$ cat src/rtl/sse_pair_sequencer.sv
// sse_pair_sequencer: initiator side of the SSE sample interface.
// A host fills a small (A,B) pair buffer, pulses start, and the block resets
// the SSE core, streams the pairs one per sse_next, marks the last one with
// sse_stop and captures Y when sse_ready rises. A watchdog aborts a stalled run.
module sse_pair_sequencer #(
    parameter int DEPTH   = 16,
    parameter int TIMEOUT = 1024
) (
    input  logic                       clk,
    input  logic                       rst,
    input  logic                       wr_en,
    input  logic [31:0]                wr_a,
    input  logic [31:0]                wr_b,
    input  logic                       clear,
    input  logic                       start,
    output logic [$clog2(DEPTH):0]     count,
    output logic                       full,
    output logic                       busy,
    output logic                       sse_rst,
    output logic [31:0]                sse_a,
    output logic [31:0]                sse_b,
    output logic                       sse_stop,
    input  logic                       sse_next,
    input  logic                       sse_ready,
    input  logic [31:0]                sse_y,
    output logic [31:0]                result,
    output logic                       result_valid,
    output logic                       overflow,
    output logic                       timeout
);

    localparam int CW = $clog2(DEPTH) + 1;
    localparam int AW = $clog2(DEPTH);
    localparam int WW = $clog2(TIMEOUT + 1);

    typedef struct packed {
        logic [31:0] a;
        logic [31:0] b;
    } pair_t;

    typedef enum logic [1:0] {
        IDLE     = 2'd0,
        CORE_RST = 2'd1,
        STREAM   = 2'd2,
        WAIT_RES = 2'd3
    } state_t;

    state_t        state;
    pair_t         mem [DEPTH];
    pair_t         rd_pair;
    logic [CW-1:0] rd_ptr;
    logic [WW-1:0] wd;
    logic          idle;
    logic          wr_ok;
    logic          wd_expired;

    assign idle       = (state == IDLE);
    // clear has priority over a same-cycle write; writes only land when idle
    assign wr_ok      = idle && wr_en && !clear && !full;
    assign rd_pair    = mem[rd_ptr[AW-1:0]];
    assign wd_expired = (wd == WW'(TIMEOUT - 1));

    // Pair storage: no reset, contents are meaningless once count is zero
    always_ff @(posedge clk) begin
        if (wr_ok)
            mem[count[AW-1:0]] <= '{a: wr_a, b: wr_b};
    end

    // Fill level, full flag and sticky overflow; all host-side edits need IDLE
    always_ff @(posedge clk or posedge rst) begin
        if (rst) begin
            count    <= '0;
            full     <= 1'b0;
            overflow <= 1'b0;
        end else if (idle) begin
            if (clear) begin
                count    <= '0;
                full     <= 1'b0;
                overflow <= 1'b0;
            end else if (wr_en) begin
                if (full) begin
                    overflow <= 1'b1;
                end else begin
                    count <= count + CW'(1);
                    full  <= (count == CW'(DEPTH - 1));
                end
            end
        end
    end

    // Run sequencer: core reset, pair streaming, result wait and watchdog abort
    always_ff @(posedge clk or posedge rst) begin
        if (rst) begin
            state        <= IDLE;
            busy         <= 1'b0;
            sse_rst      <= 1'b1;
            sse_a        <= '0;
            sse_b        <= '0;
            sse_stop     <= 1'b0;
            rd_ptr       <= '0;
            wd           <= '0;
            result       <= '0;
            result_valid <= 1'b0;
            timeout      <= 1'b0;
        end else begin
            result_valid <= 1'b0;
            case (state)
                IDLE: begin
                    sse_rst <= 1'b0;
                    if (start && count != '0) begin
                        state    <= CORE_RST;
                        busy     <= 1'b1;
                        sse_rst  <= 1'b1;
                        sse_a    <= mem[0].a;
                        sse_b    <= mem[0].b;
                        sse_stop <= (count == CW'(1));
                        rd_ptr   <= CW'(1);
                        timeout  <= 1'b0;
                    end
                end

                // single-cycle core reset; pair[0] is already presented
                CORE_RST: begin
                    sse_rst <= 1'b0;
                    wd      <= '0;
                    state   <= STREAM;
                end

                // sse_ready is deliberately not looked at here
                STREAM: begin
                    if (sse_next) begin
                        wd <= '0;
                        if (rd_ptr < count) begin
                            sse_a    <= rd_pair.a;
                            sse_b    <= rd_pair.b;
                            sse_stop <= (rd_ptr == count - CW'(1));
                            rd_ptr   <= rd_ptr + CW'(1);
                        end else begin
                            // last pair consumed; sse_stop stays high
                            state <= WAIT_RES;
                        end
                    end else if (wd_expired) begin
                        state    <= IDLE;
                        busy     <= 1'b0;
                        timeout  <= 1'b1;
                        sse_stop <= 1'b0;
                    end else begin
                        wd <= wd + WW'(1);
                    end
                end

                // ready beats a simultaneous next
                WAIT_RES: begin
                    if (sse_ready) begin
                        result       <= sse_y;
                        result_valid <= 1'b1;
                        sse_stop     <= 1'b0;
                        busy         <= 1'b0;
                        state        <= IDLE;
                    end else if (sse_next) begin
                        wd <= '0;
                    end else if (wd_expired) begin
                        state    <= IDLE;
                        busy     <= 1'b0;
                        timeout  <= 1'b1;
                        sse_stop <= 1'b0;
                    end else begin
                        wd <= wd + WW'(1);
                    end
                end

                default: begin
                    state <= IDLE;
                    busy  <= 1'b0;
                end
            endcase
        end
    end

endmodule

$ cat config.mk
export PLATFORM = asap7
export DESIGN_NAME = sse_pair_sequencer
export DESIGN_NICKNAME = d
export VERILOG_FILES = /design/src/rtl/sse_pair_sequencer.sv
export SDC_FILE = /design/constraint.sdc
export NUM_CORES = 1
export LEC_CHECK = 0
export ABC_AREA = 1
export ABC_CLOCK_PERIOD_IN_PS = 490
export BUFFER_PORTS_ARGS = -buffer_cell BUFx3_ASAP7_75t_R
export CORE_ASPECT_RATIO = 0.9
export CORE_MARGIN = 1
export CORE_UTILIZATION = 42
export CORNER = TC
export DETAILED_ROUTE_END_ITERATION = 16
export GPL_TIMING_DRIVEN = 0
export PLACE_DENSITY = 0.62
export SYNTH_ARGS = -nofsm -noshare
export SYNTH_HDL_FRONTEND = slang
export SYNTH_SLANG_ARGS = --single-unit
$ cat constraint.sdc
# times in ps, capacitances in fF
create_clock -name clk -period 490 [get_ports clk]
set_input_delay 24.5 -clock clk [delete_from_list [all_inputs] [get_ports clk]]
set_output_delay 24.5 -clock clk [all_outputs]
set_load 5 [all_outputs]
$ cat asap7_excerpts/config.mk
# Some lines of asap7/config.mk
# A value set with ?= is a default, which the design's own settings replace.
export DONT_USE_CELLS          = *x1p*_ASAP7* *xp*_ASAP7*
export DONT_USE_CELLS          += SDF* ICG*
export PLACE_DENSITY ?= 0.60
export MIN_ROUTING_LAYER       ?= M2
export MIN_CLK_ROUTING_LAYER   ?= M4
export MAX_ROUTING_LAYER       ?= M7
$ cat asap7_excerpts/tech.lef
# Some lines of asap7/lef/asap7_tech_1x_201209.lef
LAYER M2
  TYPE ROUTING ;
  DIRECTION HORIZONTAL ;
  WIDTH 0.018 ;
  PITCH 0.045 0.036 ;
END M2
LAYER M3
  TYPE ROUTING ;
  DIRECTION VERTICAL ;
  PITCH 0.036 ;
  WIDTH 0.018 ;
END M3
LAYER M4
  TYPE ROUTING ;
  DIRECTION HORIZONTAL ;
  PITCH 0.048 ;
  WIDTH 0.024 ;
END M4
LAYER M5
  TYPE ROUTING ;
  DIRECTION VERTICAL ;
  PITCH 0.048 ;
  WIDTH 0.024 ;
END M5
LAYER M6
  TYPE ROUTING ;
  DIRECTION HORIZONTAL ;
  PITCH 0.064 ;
  WIDTH 0.032 ;
END M6
LAYER M7
  TYPE ROUTING ;
  DIRECTION VERTICAL ;
  PITCH 0.064 ;
  WIDTH 0.032 ;
  TYPE ROUTING ;
  DIRECTION VERTICAL ;
END M7
# Some lines of asap7/lef/asap7sc7p5t_28_R_1x_220121a.lef
SITE asap7sc7p5t
  CLASS CORE ;
  SIZE 0.054 BY 0.270 ;
END asap7sc7p5t
$ cat asap7_excerpts/setRC.tcl
# Some lines of asap7/setRC.tcl
# Resistance in kohm and capacitance in fF, per um of wire. Final timing uses extracted values instead.
set_layer_rc -layer M2 -resistance 4.62311E-02 -capacitance 1.84542E-01
set_layer_rc -layer M3 -resistance 3.63251E-02 -capacitance 1.53955E-01
set_layer_rc -layer M4 -resistance 2.03083E-02 -capacitance 1.89434E-01
set_layer_rc -layer M5 -resistance 1.93005E-02 -capacitance 1.71593E-01
set_layer_rc -layer M6 -resistance 1.18619E-02 -capacitance 1.76146E-01
set_layer_rc -layer M7 -resistance 1.25311E-02 -capacitance 1.47030E-01
set_wire_rc -signal -resistance 3.23151E-02 -capacitance 1.73323E-01
set_wire_rc -clock -resistance 5.13971E-02 -capacitance 1.44549E-01
$ cat asap7_excerpts/cells.lib
/* An excerpt, not the whole library; the values are those that the flow read. It holds, for a
   selection of cell families, the type with the most instances after synthesis of run 1. Some cells
   of the worst setup path after layout of run 1 are included. Some of that path's arcs have their
   delay table, with only the index points near the path's slews and loads. Of an arc's conditions,
   only those that set its delay on the path are kept. Further tables are examples, with their first
   few index points only. Units and nominal conditions, the same in each file, are given once. Other
   cells, attributes and tables are omitted. */
/* asap7/lib/NLDM/asap7sc7p5t_AO_RVT_TT_nldm_211120.lib.gz */
library (asap7sc7p5t_AO_RVT_TT_nldm_211120) {
  delay_model : table_lookup;
  capacitive_load_unit (1,ff);
  leakage_power_unit : "1pW";
  time_unit : "1ps";
  voltage_unit : "1V";
  nom_temperature : 25;
  nom_voltage : 0.7;
  operating_conditions (PVT_0P7V_25C) {
    process : 1;
    temperature : 25;
    voltage : 0.7;
  }
  lu_table_template (delay_template_7x7_x1) {
    variable_1 : input_net_transition;
    variable_2 : total_output_net_capacitance;
  }
  cell (AOI21x1_ASAP7_75t_R) {
    area : 0.11664;
    pin (Y) {
      direction : output;
      function : "(!A1 * !B) + (!A2 * !B)";
      max_capacitance : 23.04;
      timing () {
        related_pin : "A2";
        timing_sense : negative_unate;
        timing_type : combinational;
        cell_rise (delay_template_7x7_x1) {
          index_1 ("20, 40, 80, 160");
          index_2 ("5.76, 11.52, 23.04");
          values ( \
            "33.9947, 56.2696, 100.784", \
            "39.3208, 61.6117, 106.311", \
            "48.9634, 72.4076, 117.14", \
            "63.007, 91.2883, 138.723" \
          );
        }
      }
    }
    pin (A1) {
      direction : input;
      capacitance : 1.11252;
    }
    pin (A2) {
      direction : input;
      capacitance : 0.963289;
    }
    pin (B) {
      direction : input;
      capacitance : 1.13437;
    }
  }
}
/* asap7/lib/NLDM/asap7sc7p5t_INVBUF_RVT_TT_nldm_220122.lib.gz */
library (asap7sc7p5t_INVBUF_RVT_TT_nldm_211120) {
  lu_table_template (delay_template_7x7_x1) {
    variable_1 : input_net_transition;
    variable_2 : total_output_net_capacitance;
  }
  cell (BUFx2_ASAP7_75t_R) {
    area : 0.0729;
    pin (Y) {
      direction : output;
      function : "A";
      max_capacitance : 92.16;
      timing () {
        related_pin : "A";
        timing_sense : positive_unate;
        timing_type : combinational;
        cell_rise (delay_template_7x7_x1) {
          index_1 ("80, 160, 320");
          index_2 ("11.52, 23.04");
          values ( \
            "56.2311, 79.1033", \
            "66.3408, 89.2373", \
            "79.7046, 102.412" \
          );
        }
      }
    }
    pin (A) {
      direction : input;
      capacitance : 0.534279;
    }
  }
  cell (INVx1_ASAP7_75t_R) {
    area : 0.04374;
    leakage_power () {
      value : 51.1588;
    }
    pin (Y) {
      direction : output;
      function : "!A";
      max_capacitance : 46.08;
      timing () {
        related_pin : "A";
        timing_sense : negative_unate;
        timing_type : combinational;
        cell_rise (delay_template_7x7_x1) {
          index_1 ("20, 40, 80");
          index_2 ("5.76, 11.52");
          values ( \
            "32.4575, 55.0418", \
            "39.9619, 62.513", \
            "54.3196, 77.9532" \
          );
        }
      }
    }
    pin (A) {
      direction : input;
      capacitance : 0.619928;
    }
  }
}
/* asap7/lib/NLDM/asap7sc7p5t_OA_RVT_TT_nldm_211120.lib.gz */
library (asap7sc7p5t_OA_RVT_TT_nldm_211120) {
  lu_table_template (delay_template_7x7_x1) {
    variable_1 : input_net_transition;
    variable_2 : total_output_net_capacitance;
  }
  cell (OAI21x1_ASAP7_75t_R) {
    area : 0.11664;
    leakage_power () {
      value : 140.085;
    }
    pin (Y) {
      direction : output;
      function : "(!A1 * !A2) + (!B)";
      max_capacitance : 46.08;
      timing () {
        related_pin : "B";
        timing_sense : negative_unate;
        timing_type : combinational;
        when : "(!A1 * A2)";
        cell_fall (delay_template_7x7_x1) {
          index_1 ("10, 20, 40");
          index_2 ("2.88, 5.76, 11.52, 23.04");
          values ( \
            "16.1018, 24.424, 40.7615, 73.4679", \
            "19.373, 27.5656, 44.0847, 76.5652", \
            "25.0625, 34.3845, 50.7779, 83.1818" \
          );
        }
      }
    }
    pin (A1) {
      direction : input;
      capacitance : 1.1124;
    }
    pin (A2) {
      direction : input;
      capacitance : 0.952497;
    }
    pin (B) {
      direction : input;
      capacitance : 1.25069;
    }
  }
}
/* asap7/lib/NLDM/asap7sc7p5t_SEQ_RVT_TT_nldm_220123.lib */
library (asap7sc7p5t_SEQ_RVT_TT_nldm_220123) {
  power_lut_template (passive_power_template_7x1) {
    variable_1 : input_transition_time;
  }
  cell (DFFHQNx1_ASAP7_75t_R) {
    area : 0.2916;
    leakage_power () {
      value : 229.737;
    }
    pin (QN) {
      direction : output;
      function : "IQN";
      max_capacitance : 46.08;
    }
    pin (CLK) {
      direction : input;
      capacitance : 0.474736;
      internal_power () {
        when : "(!D * !QN)";
        fall_power (passive_power_template_7x1) {
          index_1 ("5, 10");
          values ( \
            "0.573837, 0.570405" \
          );
        }
      }
    }
    pin (D) {
      direction : input;
      capacitance : 0.558822;
    }
    ff (IQN,IQNN) {
      clocked_on : "CLK";
      next_state : "!D";
    }
  }
}
/* asap7/lib/NLDM/asap7sc7p5t_SIMPLE_RVT_TT_nldm_211120.lib.gz */
library (asap7sc7p5t_SIMPLE_RVT_TT_nldm_211120) {
  lu_table_template (delay_template_7x7_x1) {
    variable_1 : input_net_transition;
    variable_2 : total_output_net_capacitance;
  }
  power_lut_template (power_template_7x7_x1) {
    variable_1 : input_transition_time;
    variable_2 : total_output_net_capacitance;
  }
  cell (NAND2x1_ASAP7_75t_R) {
    area : 0.08748;
    leakage_power () {
      value : 91.2355;
    }
    pin (Y) {
      direction : output;
      function : "(!A) + (!B)";
      max_capacitance : 46.08;
      timing () {
        related_pin : "B";
        timing_sense : negative_unate;
        timing_type : combinational;
        cell_fall (delay_template_7x7_x1) {
          index_1 ("80, 160, 320");
          index_2 ("1.44, 2.88, 5.76");
          values ( \
            "21.3879, 30.0204, 43.0511", \
            "26.6206, 38.4652, 56.308", \
            "31.7518, 47.6553, 72.2157" \
          );
        }
      }
      internal_power () {
        related_pin : "B";
        rise_power (power_template_7x7_x1) {
          index_1 ("5, 10, 20");
          index_2 ("0.72, 1.44, 2.88");
          values ( \
            "0.193895, 0.201608, 0.207855", \
            "0.186267, 0.19231, 0.1993", \
            "0.178721, 0.183319, 0.190284" \
          );
        }
      }
    }
    pin (A) {
      direction : input;
      capacitance : 0.990183;
    }
    pin (B) {
      direction : input;
      capacitance : 0.990331;
    }
  }
  cell (NOR2x1_ASAP7_75t_R) {
    area : 0.08748;
    pin (Y) {
      direction : output;
      function : "(!A * !B)";
      max_capacitance : 46.08;
      timing () {
        related_pin : "B";
        timing_sense : negative_unate;
        timing_type : combinational;
        cell_fall (delay_template_7x7_x1) {
          index_1 ("40, 80, 160");
          index_2 ("0.72, 1.44");
          values ( \
            "15.2783, 19.5744", \
            "20.1884, 25.9605", \
            "26.9752, 34.8514" \
          );
        }
      }
    }
    pin (A) {
      direction : input;
      capacitance : 1.00136;
    }
    pin (B) {
      direction : input;
      capacitance : 1.01718;
    }
  }
}
# Yosys cells after proc, flatten, opt, wreduce, memory -nomap -nowiden
# Memories as Yosys holds them, arrays and structs flattened.
# Cells that the tools add are included.
# op_classes
addsub	4
n_eq_ne	15
n_mux	55
order_cmp	1
reduce_logical	24
# op_table
cell	n
32-bit two-way mux	6
32-bit one-hot mux with 2 select lines	2
11-bit two-way mux	3
11-bit one-hot mux with 3 select lines	1
5-bit two-way mux	6
1-bit two-way mux	25
2-bit two-way mux	6
3-bit AND reduction	4
11-bit by 1-bit adder with 11-bit output (second input constant)	1
11-bit by 10-bit equality test with 1-bit output (second input constant)	1
5-bit by 1-bit adder with 5-bit output (second input constant)	2
5-bit one-hot mux with 2 select lines	1
3-bit != test (second input constant)	3
1-bit one-hot mux with 3 select lines	3
2-bit != test (second input constant)	4
2-bit one-hot mux with 4 select lines	1
2-bit AND reduction	4
4-bit AND reduction	2
2-bit nonzero test	4
3-bit nonzero test	2
5-bit by 1-bit equality test with 1-bit output (second input constant)	1
5-bit by 4-bit equality test with 1-bit output (second input constant)	1
5-bit equality test	1
5-bit < comparator	1
9 further kinds	14
# word_totals
elab_cells	114
in_bits	103
n_memories	1
output_inout_bits	108
register_bits	126
ram_bits	1024
# mem_list
memory	depth	width	read_ports	rd_ports_with_merged_regs	write_ports	line_no	rtl
mem	16	64	2	0	1	49	pair_t mem [DEPTH];

# Logic depth before layout (Yosys ltp)
# Gate-level depths: netlist of run 1.
# depth
ltp_word	6
depth_mapped	12
depth_no_buf	8

# Worst setup path after synthesis of run 1
# Ideal clock, no wire load.
# synth_path
path_type	flip-flop to flip-flop
from	register state[0]
to	register sse_a[10]
required_time_ps	466.3
path_buffers	3
arrival_time_ps	318.1
stages_incl_launch_ff	10
setup_time_ps	23.7
synth_period_minus_slack_ps	341.7
slack_ps	148.3
path_cell_list	DFFASRHQNx1 -> BUFx2 -> INVx1 -> NOR2x1 -> INVx1 -> BUFx2 -> BUFx2 -> NAND2x1 -> NAND2x1 -> OAI21x1
# synth_between
elab_chain_len	3
elab_cells_between_ends	8
classes_between	4 x eq/ne; 1 x mux; 3 x reduce/logical
# synth_lines
element	line_no	rtl
from (decl)	48	state_t state;
from (signal assigned)	94	state <= IDLE;
from (signal assigned)	111	state <= CORE_RST;
from (signal assigned)	126	state <= STREAM;
2-bit equality test or 2-bit logical NOT (tied branches)	107	case (state)
2-bit != test (no line) (tied with other cells)	--	
4-bit AND reduction (no line)	--	
to (signal assigned)	114	sse_a <= mem[0].a;
to (signal assigned)	134	sse_a <= rd_pair.a;
to (decl)	20	output logic [31:0] sse_a,
# Parallel ways exist; a longest one is shown, timed or not.
# A chain may end at the register's enable or synchronous reset.

# Worst setup path in the final report of run 1
# layout_path
from	register count[4]
to	register sse_a[18]
# layout_between
elab_chain_len	4
elab_cells_between_ends	6
classes_between	1 x order compare; 2 x eq/ne; 3 x reduce/logical
# layout_lines
element	line_no	rtl
from (decl)	16	output logic [$clog2(DEPTH):0] count,
from (signal assigned)	84	count <= count + CW'(1);
branches (longest 3 deep; another with 5-bit < comparator)	--	
4-bit AND reduction (no line) (*)	--	
# Every way passes the cells marked *.

# The excerpt's cells in the synthesized netlist of run 1
# synth_cells_by_type
lib_cell	n	total_area_um2
NAND2x1	1400	122.472
DFFHQNx1	1024	298.598
OAI21x1	826	96.345
INVx1	823	35.998
BUFx2	534	38.929
NOR2x1	404	35.342
AOI21x1	363	42.340
types not in the excerpt (27)	1920	231.370
all cells	7294	901.394

# Cell delays on the worst setup path of the routed design of run 1
# With extracted wires. A load is pins plus wire; the timer also models wire resistance, so a delay can differ from the table's value at that load.
# layout_path_start
path_type	flip-flop to flip-flop
launch_clk_at_ps	101.1
# layout_arcs
lib_cell	arc	edges	wire_delay_in_ps	input_transition_ps	load_cap_fF	arc_delay_ps
DFFASRHQNx1	CLK to QN	rise to fall	0.0	17.3	8.39	94.1
INVx1	A to Y	fall to rise	0.2	76.9	8.12	61.7
NOR2x1	B to Y	rise to fall	1.1	87.4	1.25	25.2
AOI21x1	B to Y	fall to rise	0.1	27.0	2.42	23.8
OAI21x1	B to Y	rise to fall	0.4	30.9	8.08	36.8
AOI21x1	A2 to Y	fall to rise	3.0	60.1	17.30	82.2
BUFx2	A to Y	rise to rise	11.6	173.4	15.96	74.4
NAND2x1	B to Y	rise to fall	3.6	80.7	2.27	26.2
OAI21x1	A2 to Y	fall to rise	0.6	33.2	0.71	16.5
# layout_path_end
arrival_time_ps	562.6
required_time_ps	564.6
slack_ps	2.0

==> results list, run 1 <==
- The flow ran to the end, and the final reports show no timing, DRC or antenna violations.
* Mean instance size in the synthesized netlist: 0.124 µm²
- Global routing M2 resource utilization: 0.380
- Crit path launch type: register
- In this run the critical register-to-register path is launched from count[4].
- DR WL/cell: 4.14 µm
- The share of total power dissipated in combinational logic is 0.485.
- Worst EP required: 565 ps
* Standard-cell row count: 162
- TritonCTS built the clock tree.
* Post-Synthesis Cells: 7294
- The longest clock path from root to sink contains 3 buffers.
- In the final routing, the length of wire on M2 measures 12.0 mm.
* Path depth of the worst reg2reg path: 8
- In this run, the number of DRC markers left after iteration 0 of detailed routing was 1221.
- The synthesized netlist occupies a cell area of 901 µm².
- Timing would allow up to 2050 MHz.
- Overall die area: 0.00234 mm²
- Proportion of synthesized chip area in sequential cells: 0.384
- Portion of total power attributed to sequential cells: 0.315
- For this configuration, the core starts out at a cell density of 0.423.
- The routed layout has 73400 vias.
- In this run the worst hold path is classified as primary input to register.
- For the worst-skew pair, the clock arrives at the later sink with an insertion delay of 104 ps.
- The worst hold path begins at wr_a[0].
* Post-detailed-route count of antenna-violating nets: 0
- Layout filler cell count: 10900
* Relative slew slack: 0.445
- Of all nets on the critical path, the largest fanout is 10.
- The cell sitting at the root of the clock tree is a BUFx16f_ASAP7_75t_R.
- Total net switching power: 5.81 mW
- Share of post-route cells with drive strength above 1: 0.243
* Number of buffers added by the clock tree synthesis step: 68
- The endpoint identified for the worst register-to-register timing path is sse_a[18].
* Dpl cell area: 932 µm²
* DRC: 0
* First-pass GRT wire length: 46.3 mm
- Max IR drop VDD: 8.47 mV
- Category of the worst setup path capture point: register
* Register bit count reported by yosys: 1150
* Total number of H-tree levels: 3
* Cell area power density: 13500 mW/mm²
- Worst-case hold path end point: mem[15][32]
- 0 antenna diodes ended up in the layout.
* M4 Routed Length: 5.65 mm
- Final hold vios: 0
* Total overflow reported by the global router: 0
- The die is 50.8 µm wide.
- Dividing the detail-routed via count by the number of cells gives 8.64.
* Num ports: 211
- Of the total power, the share spent switching nets is 0.432.
- Fraction of M3 tracks used by global routing: 0.344
- In the global route stage, overall resource usage came out at 0.174.
* Net total in the final layout: 8140
- Final setup viols: 0
- CP peak stage delay: 94 ps
- Final weighted congestion of routability-driven global placement: 0.673
- CTS sink cnt: 1150
- Die extent in y: 45.9 µm
- Master of the slowest instance on the critical path: DFFASRHQNx1_ASAP7_75t_R
* Dominant register cell in the synthesized netlist: DFFHQNx1_ASAP7_75t_R
- Relative contribution of the clock network to total power: 0.200
- WL M3: 16.3 mm
* Worst clock skew: 12.5 ps
- Overall routed net length: 35.2 mm
- Clock-pin slew was measured on the worst setup and hold paths at 21 ps.
* Area growth, synth to finish: 10.8%
* LEAKAGE: 918 nW
- Cell area after layout: 999 µm²
- Yosys warning count: 1
* Type of the worst setup path: register to register
- Number of distinct library cell variants in the gate-level netlist after synthesis: 34
* IO Port Bufs: 146
- Time the worst path needs with I/O delays and setup: 488 ps
* M4 routing resource usage after global routing: 0.0885
- Walking the worst path, the cells encountered are INVx1 -> NOR2x1 -> AOI21x1 -> OAI21x1 -> AOI21x1 -> BUFx2 -> NAND2x1 -> OAI21x1.
- For the pin with the worst max-slew slack, the measured transition is 177 ps.
* Max-cap check violation count: 0
- Max Slew Vio Count: 0
- Hold path cells: 4
* Period Utilization, post-route: 0.996
* Peak-usage layer in the global routing report: M2
- Count of TritonRoute iterations in the first routing pass: 6
* Worst-case register-to-register setup slack: 2 ps
* Arrival time reported for the critical path endpoint: 563 ps
- Maximum number of pins on one net before global-route repair: 53
- Counting flops with an async set or reset pin after synthesis yields a share of 0.110.
- Area of the placeable core: 0.00213 mm²
- HPWL reported at the end of detailed placement: 25.1 mm
- Setup repair after global routing left no endpoint under its margin.
* Total internal power: 7.64 mW
- The via count of the first global-routing pass came to 60600.
* Number of gates resized after CTS: 0
- Util after Layout: 0.468
worst max path at each step:
stage / start / to / slack [ps] / cells after the start
6_report: count[4] / sse_a[18] / 2 / 8
5_1_grt: count[4] / sse_a[18] / 7 / 8
4_1_cts: count[4] / sse_a[18] / 29 / 8
3_5_place_dp: count[1] / rd_ptr[2] / -5 / 9
3_3_place_gp: count[1] / rd_ptr[2] / -5 / 9
2_1_floorplan: state[0] / sse_a[10] / 148 / 9
timing repair:
item                       in CTS  in global routing
setup buffers                   3                  0
setup endpoints to repair      10                  0
hold endpoints to repair      679                  0
hold buffers                  397                  0
area by class of cell:
class | count | area (µm²) | share of cell area
multi-input cells | 4653 | 468 | 0.469
flip-flops and latches | 1150 | 346 | 0.347
plain buffers | 664 | 50.9 | 0.0510
repair buffers | 548 | 43.0 | 0.0430
inverters | 826 | 36.2 | 0.0363
clock buffers | 113 | 35.9 | 0.0359
well taps | 406 | 11.8 | 0.0119
tie cells | 126 | 5.51 | 0.00552
clock inverters | 9 | 0.991 | 0.000993
per-layer routing:
metal,vias up,part of all wire
M7,-,0.0020
M6,12,0.00074
M5,46,0.032
M4,680,0.16
M3,6410,0.46
M2,41200,0.34
M1,25000,-
cell usage in the layout, fill, tap and decap left out, drive strengths merged, types with 2 or more instances in the layout:
cell type / count
NOR2: 404
OAI21: 826
AOI21: 363
OR2: 40
OA21: 462
BUF: 1325
DFFHQN: 1024
AND3: 47
DFFASRHQN: 126
OR4: 386
AOI211: 110
AO21: 355
NAND2: 1404
XNOR2: 5
AOI22: 2
AND2: 116
TIEHI: 126
NOR3: 8
OAI22: 33
INV: 834
NAND3: 11
OR3: 76
cell families after synthesis:
| family | count (synthesis) | share of synthesized area |
|---|---|---|
| compound gates | 2154 | 0.268 |
| xor+xnor | 6 | 0.00107 |
| buf+inv | 1490 | 0.0966 |
| flops | 1150 | 0.384 |
| other cells | 1 | 0.0000485 |
| simple gates | 2493 | 0.250 |
synthesized netlist by cell type (2+ instances only):
cell type	n	share of area
AND2x2_ASAP7_75t_R	116	0.011
AND3x1_ASAP7_75t_R	47	0.0046
AO21x1_ASAP7_75t_R	355	0.034
AOI211x1_ASAP7_75t_R	110	0.021
AOI21x1_ASAP7_75t_R	363	0.047
AOI22x1_ASAP7_75t_R	2	0.00032
BUFx2_ASAP7_75t_R	534	0.043
BUFx3_ASAP7_75t_R	98	0.0095
BUFx4_ASAP7_75t_R	26	0.0029
BUFx5_ASAP7_75t_R	4	0.00052
DFFASRHQNx1_ASAP7_75t_R	126	0.053
DFFHQNx1_ASAP7_75t_R	1024	0.33
INVx1_ASAP7_75t_R	823	0.040
INVx2_ASAP7_75t_R	3	0.00019
NAND2x1_ASAP7_75t_R	1400	0.14
NAND2x2_ASAP7_75t_R	4	0.00065
NAND3x1_ASAP7_75t_R	11	0.0020
NOR2x1_ASAP7_75t_R	404	0.039
NOR3x1_ASAP7_75t_R	8	0.0014
OA21x2_ASAP7_75t_R	462	0.052
OAI21x1_ASAP7_75t_R	826	0.11
OAI22x1_ASAP7_75t_R	33	0.0053
OR2x2_ASAP7_75t_R	40	0.0039
OR3x1_ASAP7_75t_R	76	0.0074
OR4x1_ASAP7_75t_R	386	0.044
XNOR2x2_ASAP7_75t_R	5	0.00089
state kept, by name (all words and copies together) (netlist names):
register	cells
busy	1
count	5
full	1
mem	1024
overflow	1
rd_ptr	5
result	32
result_valid	1
sse_a	32
sse_b	32
sse_rst	1
sse_stop	1
state	2
timeout	1
wd	11
per-stage QoR:
step	std cells	power (mW)	setup TNS, ps	worst slack [ps]	hold slack, ps
3_3_place_gp	7971	10.5	-30.7	-5.49	60.1
6_report	8495	13.5	0	2.03	13.8
5_1_grt	8495	13.6	0	7.19	8.90
2_1_floorplan	7419	8.94	0	148	37.4
4_1_cts	8495	13.3	0	28.8	0.0239
3_5_place_dp	7973	10.5	-24.2	-5.03	46.6
power groups by stage:
stage	Sequential [mW]	Combinational (mW)	Clock (mW)
final	4.24	6.52	2.69
after global placement	4.33	6.15	0
after floorplan	4.28	4.65	0
after detailed placement	4.33	6.19	0
after global routing	4.27	6.63	2.74
after CTS	4.25	6.37	2.67
worst max-delay path, delay by kind of cell (launching register included):
family                 cells  cell delay (ps)
DFF                        1               94
buffers and inverters      2              136
and+or+nand+nor            2               51
AOI/OAI and AO/OA          4              159
Note: power is estimated with default switching activity, not from simulation.
==> run 2, diff against run 1 <==
GPL_TIMING_DRIVEN = unset   (was 0)
==> run 2 against run 1 <==
Net effect:
- the run now ends with max-slew violations unresolved
- global-route usage down 5.7 points
- clock power about the same
- non-clock buffer count down 414
- clock skew down 2.1 ps
- highest routed layer is now M6
- power down 5.9%
- largest power group unchanged
- routed wire length down 34%
- die area unchanged
==> results list, run 2 (same netlist as run 1, synthesis figures left out) <==
- The post-layout net count was 7724 (-5.1%).
* Max IR drop VDD: 9.08 mV (+7.2%)
- The initial detailed-routing violation count is 1051 (-14%).
- The via count of the first global-routing pass came to 56600 (-6.7%).
- The power per unit of standard cell area came to 13000 mW/mm² (-3.8%).
- Width of the die: 50.8 µm (unchanged)
- Count of buffers added by post-CTS timing repair for setup: 0 (-3)
- The maximum fanout along the worst path came to 91 (+81).
- Category of the worst setup path capture point: register
* Number of buffers inserted for hold repair after clock tree synthesis: 415 (+4.5%)
* Hold path cells: 5 (+1)
* Worst-case hold path end point: mem[6][44]
* Slew @ Worst Pin: 331 ps (+154 ps)
- Setup repair after global routing left no endpoint under its margin.
- The top-level I/O count is 211 (unchanged).
- The antenna diode count is 0 (unchanged).
- Max-cap check violation count: 0 (unchanged)
* Buf/Inv on CP: 2 (unchanged)
- First-pass GRT wire length: 34.3 mm (-26%)
- The placer's final routability congestion estimate came to 0.559 (-17%).
* Period Utilization, post-route: 0.970 (-0.0263)
- The total track usage is 0.117 (-0.0569).
- The final hold slack is 17.1 ps (+3.28 ps).
- The total number of vias is 65100 (-11%).
- Total net switching power: 5.09 mW (-12%)
- The final period demand of the worst path is 475 ps (-12.9 ps).
* Overall routed net length: 23.3 mm (-34%)
- The leakage power of the design came to 896 nW (-2.4%).
* Worst EP required: 568 ps (+4 ps)
- The checks that failed: max-slew violations.
- Area growth, synth to finish: 8.33%
- The aggregate global routing overflow is 0 (unchanged).
- The count of H-tree levels built during CTS came to 3 (unchanged).
- Portion of total power attributed to sequential cells: 0.335 (+0.020)
* Kind of cell adding the most delay to the critical path: simple AND/OR/NAND/NOR gates
* Overall die area: 0.00234 mm² (unchanged)
- Crit path launch type: register
- Relative slew slack: -0.0358 (-0.481)
* CP peak stage delay: 91 ps (-3 ps)
* Max Slew Vio Count: 12 (+12)
* CTS sink cnt: 1150 (unchanged)
- Master of the slowest instance on the critical path: DFFASRHQNx1_ASAP7_75t_R
* CP Cell Sequence: NAND2x2 -> NOR2x1 -> AND3x1 -> NAND2x2 -> BUFx3 -> BUFx6f -> OR4x1 -> NAND2x1
- Share of post-route cells with drive strength above 1: 0.203 (-0.0399)
* Area of the placeable core: 0.00213 mm² (unchanged)
- The number of filler instances in the final layout was 10300 (-5.4%).
- The logic gate share of total power is 0.455 (-0.030).
* Switching part of the total power: 0.402 (-0.0301)
- Outcome: complete, but fails checks
* Area occupied by registers: 346 µm² (unchanged)
- IO Port Bufs: 210 (+44%)
- Worst clock skew: 10.4 ps (-2.05 ps)
* Die extent in y: 45.9 µm (unchanged)
- Maximum number of pins on one net before global-route repair: 174 (+230%)
* Path category of the worst min-delay check: primary input to register
* Final setup viols: 0 (unchanged)
- The number of buffers created by CTS was 66 (-2.9%).
- Leaving out fill and tap cells, the most frequent cell in the layout is NAND2x1_ASAP7_75t_R.
* Buffer cell driving the clock tree root: BUFx16f_ASAP7_75t_R
- The clock transition at the register clock pins on the worst setup and hold paths after CTS was 18 ps (-4 ps).
* Sum Neg Setup Slack: 0 ps (unchanged)
* Util after Layout: 0.458 (-0.0103)
- DR WL/cell: 2.89 µm (-30%)
* Initial Utilization: 0.423 (unchanged)
- Final hold vios: 0 (unchanged)
- Path depth of the worst reg2reg path: 8 (unchanged)
- Standard-cell row count: 162 (unchanged)
* Cell occurring most often along the worst timing path: NAND2x2_ASAP7_75t_R
- The residual DRC count was 0 (unchanged).
- The worst hold path begins at wr_a[12].
- The startpoint identified for the worst register-to-register timing path is state[1].
* Area of the multi-input gates: 468 µm² (unchanged)
- CTS tree: built
- The critical path in this run is classified as register to register.
* Latest clock arrival within the worst-skew pair: 99 ps (-5 ps)
* Destination of the worst register-to-register timing path: mem[12][49]
- The setup slack of the most critical reg-to-reg path is 15 ps (+13 ps).
- The via density per instance was 8.06 (-6.7%).
- CTS max path bufs: 3 (unchanged)
- The final antenna-violating net count was 0 (unchanged).
- The library cells used most frequently in the layout, excluding fill and tap cells, are 1400 x NAND2x1_ASAP7_75t_R, 1024 x DFFHQNx1_ASAP7_75t_R, 826 x OAI21x1_ASAP7_75t_R, 813 x INVx1_ASAP7_75t_R, 462 x OA21x2_ASAP7_75t_R.
- The clock network power share came to 0.211 (+0.011).
- The maximum clock rate was 2100 MHz (+2.7%).
- Count of TritonRoute iterations in the first routing pass: 6 (unchanged)
* Arrival time reported for the critical path endpoint: 554 ps (-9 ps)
- The flip-flop count of the largest register, all copies and words added is 1024 (unchanged).
- HPWL reported at the end of detailed placement: 13.6 mm (-46%)
- Total internal power: 7.57 mW (-0.93%)
[run 2: cell count changes in the layout (fill, tap and decap cells not counted), sizes merged]
cell     previous run  this run
CKINVDC             1         0
BUF              1325       910
[run 2: power groups by stage]
| stage | Clock, mW | Sequential, mW | Combinational [mW] |
|---|---|---|---|
| 3_5_place_dp | 0 | 4.33 | 5.55 |
| 2_1_floorplan | 0 | 4.28 | 4.65 |
| 3_3_place_gp | 0 | 4.33 | 5.52 |
| 4_1_cts | 2.68 | 4.24 | 5.72 |
| 5_1_grt | 2.76 | 4.27 | 6.00 |
| 6_report | 2.67 | 4.24 | 5.76 |
[run 2: worst max-delay path by stage]
stage / start / end / cells after the start
floorplan: state[0] / sse_a[10] / 9
global placement: state[1] / mem[12][4] / 8
detailed placement: state[1] / mem[12][55] / 8
CTS: state[1] / mem[5][54] / 11
global route: state[1] / mem[3][42] / 10
finish: state[1] / mem[12][49] / 8
[run 2: tightest hold or removal path: cells and delay by family]
| kind | cells | cell delay [ps] |
|---|---|---|
| AOI/OAI and AO/OA | 1 | 27 |
| buffers and inverters | 4 | 76 |
[run 2: area by class of cell]
class	count	area share
flip-flops and latches	1150	0.355
tie cells	126	0.00564
clock buffers	112	0.0372
repair buffers	798	0.0730
inverters	826	0.0374
multi-input cells	4653	0.479
clock inverters	8	0.000672
well taps	406	0.0121
[run 2: routing by layer]
| metal | up-vias | wire length, µm | track usage |
|---|---|---|---|
| M1 | 24200 | - | - |
| M2 | 36900 | 9380 | 0.292 |
| M3 | 3691 | 11300 | 0.238 |
| M4 | 289 | 2390 | 0.0241 |
| M5 | 2 | 310 | 0.0129 |
| M6 | 0 | 4 | 0 |
| M7 | - | 0 | 0 |
[run 2: stage by stage]
stage | setup slack, ps | instances | instance area [µm²] | power (mW)
after global placement | 61.0 | 7544 | 909 | 9.85
after global routing | 6.87 | 8079 | 976 | 13.0
final | 14.9 | 8079 | 976 | 12.7
after detailed placement | 55.3 | 7544 | 909 | 9.88
after floorplan | 148 | 7419 | 907 | 8.94
after CTS | 51.7 | 8079 | 976 | 12.6
==> run 3, diff against run 2 <==
PLACE_DENSITY = 0.69   (was 0.62)
==> run 3 against run 2 <==
Net effect:
- the flow still finishes with violations (max-slew violations)
- combinational power shrank 1%
- hold slack worse by 4.3 ps
- final cell count shrank 0.35%
- fmax up 3.9%
- register-to-register slack better by 22 ps
- largest cell class unchanged
==> results list, run 3 (same netlist as run 1, synthesis figures left out) <==
- The count of H-tree levels built during CTS came to 2 (-1).
- M4 Routed Length: 2.69 mm (+13%)
- First-pass GRT wire length: 33.8 mm (-1.7%)
- The number of endpoints with negative hold slack in the final report came to 0 (unchanged).
* Max Slew Vio Count: 38 (+26)
- Type of the worst setup path: register to output pin
* Average via count per standard cell: 8.09 (+0.41%)
- Max-cap check violation count: 0 (unchanged)
- Portion of total power attributed to sequential cells: 0.342 (+0.007)
- HPWL reported at the end of detailed placement: 12.9 mm (-5.1%)
- Post-detailed-route count of antenna-violating nets: 0 (unchanged)
- The post-layout total power came to 12.4 mW (-2.3%).
- Latest clock arrival within the worst-skew pair: 100 ps (+2 ps)
- The placement row count came to 162 (unchanged).
* Leading cell types in the layout, fill and taps excluded: 1400 x NAND2x1_ASAP7_75t_R, 1024 x DFFHQNx1_ASAP7_75t_R, 826 x OAI21x1_ASAP7_75t_R, 812 x INVx1_ASAP7_75t_R, 462 x OA21x2_ASAP7_75t_R
* Tightest hold margin: 12.8 ps (-4.33 ps)
* Number of buffers added by the clock tree synthesis step: 60 (-9.1%)
- The clock transition at the register clock pins on the worst setup and hold paths after CTS is 17 ps (about the same).
- The maximum clock skew at final layout was 11.0 ps (+0.632 ps).
- The die outline area is 0.00234 mm² (unchanged).
- The maximum clock rate was 2190 MHz (+3.9%).
* Count of buffers added by post-CTS timing repair for setup: 0 (unchanged)
- Cell area power density: 12800 mW/mm² (-1.7%)
- The signal on the critical path passes through BUFx3 -> INVx4 -> BUFx3 -> BUFx3.
- The top-level I/O count is 211 (unchanged).
- The final period demand of the worst path came to 457 ps (-17.9 ps).
* Initial Utilization: 0.423 (unchanged)
* Cell count after placement: 7525 (-0.25%)
- The vertical die dimension was 45.9 µm (unchanged).
* Violated checks: max-slew violations
* Layout filler cell count: 10100 (-2.4%)
- Cell area after layout: 970 µm² (-0.69%)
* Area of the placeable core: 0.00213 mm² (unchanged)
- The maximum fanout along the worst path was 72 (-21%).
* Switching part of the total power: 0.409 (+0.00721)
- The aggregate global routing overflow was 0 (unchanged).
* Minimum setup slack after placement: 51.3 ps (-3.99 ps)
- The measured slew at the worst slew-check pin came to 353 ps (+21.6 ps).
* Net total in the final layout: 7696 (-0.36%)
- The residual DRC count came to 0 (unchanged).
- Buffer cell driving the clock tree root: BUFx16f_ASAP7_75t_R
- Final weighted congestion of routability-driven global placement: 0.559 (unchanged)
- The internal cell power came to 7.31 mW (-3.5%).
- Arrival time reported for the critical path endpoint: 433 ps (-121 ps)
- The area after detailed placement was 906 µm² (-0.33%).
- LEAKAGE: 882 nW (-1.6%)
- The critical path's largest stage delay is 92 ps (+2 ps).
- The clock network power share is 0.197 (-0.014).
* Area growth, synth to finish: 7.58%
* Master of the slowest instance on the critical path: BUFx3_ASAP7_75t_R
- Relative slew slack: -0.103 (-0.0675)
- CTS max path bufs: 3 (unchanged)
- The number of buffers added to fix hold violations after cts came to 411 (-0.96%).
* CTS tree: built
* Total GRT Usage: 0.113 (-0.00371)
* Number of standard cells in the layout, taps in and fillers out: 8051 (-0.35%)
* WL M3: 11.0 mm (-2.1%)
- The flip-flop count of the largest register, all copies and words added came to 1024 (unchanged).
* Period Utilization, post-route: 0.933 (-0.0366)
- The clock sink count came to 1150 (unchanged).
* Category of the worst setup path capture point: output pin
* Overall routed net length: 22.6 mm (-3.3%)
- The initial detailed-routing violation count came to 1110 (+5.6%).
* Width of the die: 50.8 µm (unchanged)
- Wire length the detailed router placed on M2: 8.39 mm (-11%)
- Count of TritonRoute iterations in the first routing pass: 6 (unchanged)
- Share of post-route cells with drive strength above 1: 0.201 (-0.00279)
- Final setup viols: 0 (unchanged)
* Crit path launch type: register
- The logic gate share of total power is 0.461 (+0.006).
* Total net switching power: 5.06 mW (-0.59%)
- Setup repair after global routing left no endpoint under its margin.
- The setup TNS came to 0 ps (unchanged).
* Worst EP required: 466 ps (-103 ps)
* DR WL/cell: 2.80 µm (-2.9%)
- Outcome: complete, but fails checks
- In this design, the critical path's most frequently occurring cell is BUFx3_ASAP7_75t_R.
- In this run the worst hold path is classified as primary input to register.
- DR vias: 65100 (+0.063%)
- The utilization after layout came to 0.455 (-0.00318).
* Leading cell type in the layout, fill and taps excluded: NAND2x1_ASAP7_75t_R
- The worst-case setup margin in the final layout was 32.8 ps (+17.9 ps).
* IO Port Bufs: 210 (unchanged)
* Antenna diode count: 0 (unchanged)
- Vias in the first global route: 57400 (+1.5%)
- Maximum number of pins on one net before global-route repair: 186 (+6.9%)
- Max IR drop VDD: 10.2 mV (+13%)
-- run 3: changes by cell type in the layout (fill, tap and decap cells not counted), sizes merged --
| cell | previous run | this run |
|---|---|---|
| BUF | 910 | 866 |
| INV | 834 | 849 |
| CKINVDC | 0 | 1 |
-- run 3: final cells by class --
cell class | count | area, µm² | area share
multi-input combinational | 4653 | 468 | 0.483
clock buffer | 90 | 30.7 | 0.0316
inverter | 826 | 36.6 | 0.0377
tap | 406 | 11.8 | 0.0122
timing repair buffer | 776 | 68.5 | 0.0706
sequential | 1150 | 346 | 0.357
tie | 126 | 5.51 | 0.00568
clock inverter | 24 | 2.35 | 0.00242
-- run 3: power by group through the flow --
stage	combinational (mW)	clock, mW	sequential, mW
floorplan	4.65	0	4.28
global placement	5.44	0	4.32
detailed placement	5.47	0	4.33
CTS	5.65	2.44	4.23
global route	5.94	2.52	4.26
finish	5.70	2.44	4.23
-- run 3: final timing paths --
| kind | endpoint | slack, ps | startpoint | cells past startpoint |
|---|---|---|---|---|
| worst max-delay path | count[2] | 33 | count[2] | 4 |
| worst min-delay path | sse_stop | 13 | start | 7 |
| worst max register to register | mem[9][43] | 37 | state[0] | 8 |
| worst min register to register | overflow | 59 | overflow | 1 |
| max in group asynchronous | sse_a[18] | 386 | rst | 8 |
| min in group asynchronous | sse_rst | 17 | rst | 7 |
-- run 3: layer usage --
metal / part of all wire / global-route usage
M3: 0.49 / 0.234
M5: 0.021 / 0.0157
M2: 0.37 / 0.276
M4: 0.12 / 0.0241
M7: 0 / 0
M6: 0 / 0
-- run 3: worst max-delay path: cells and delay by family, from the launching register on --
| kind | cells | cell delay [ps] |
|---|---|---|
| DFF | 1 | 63 |
| buffers and inverters | 4 | 246 |
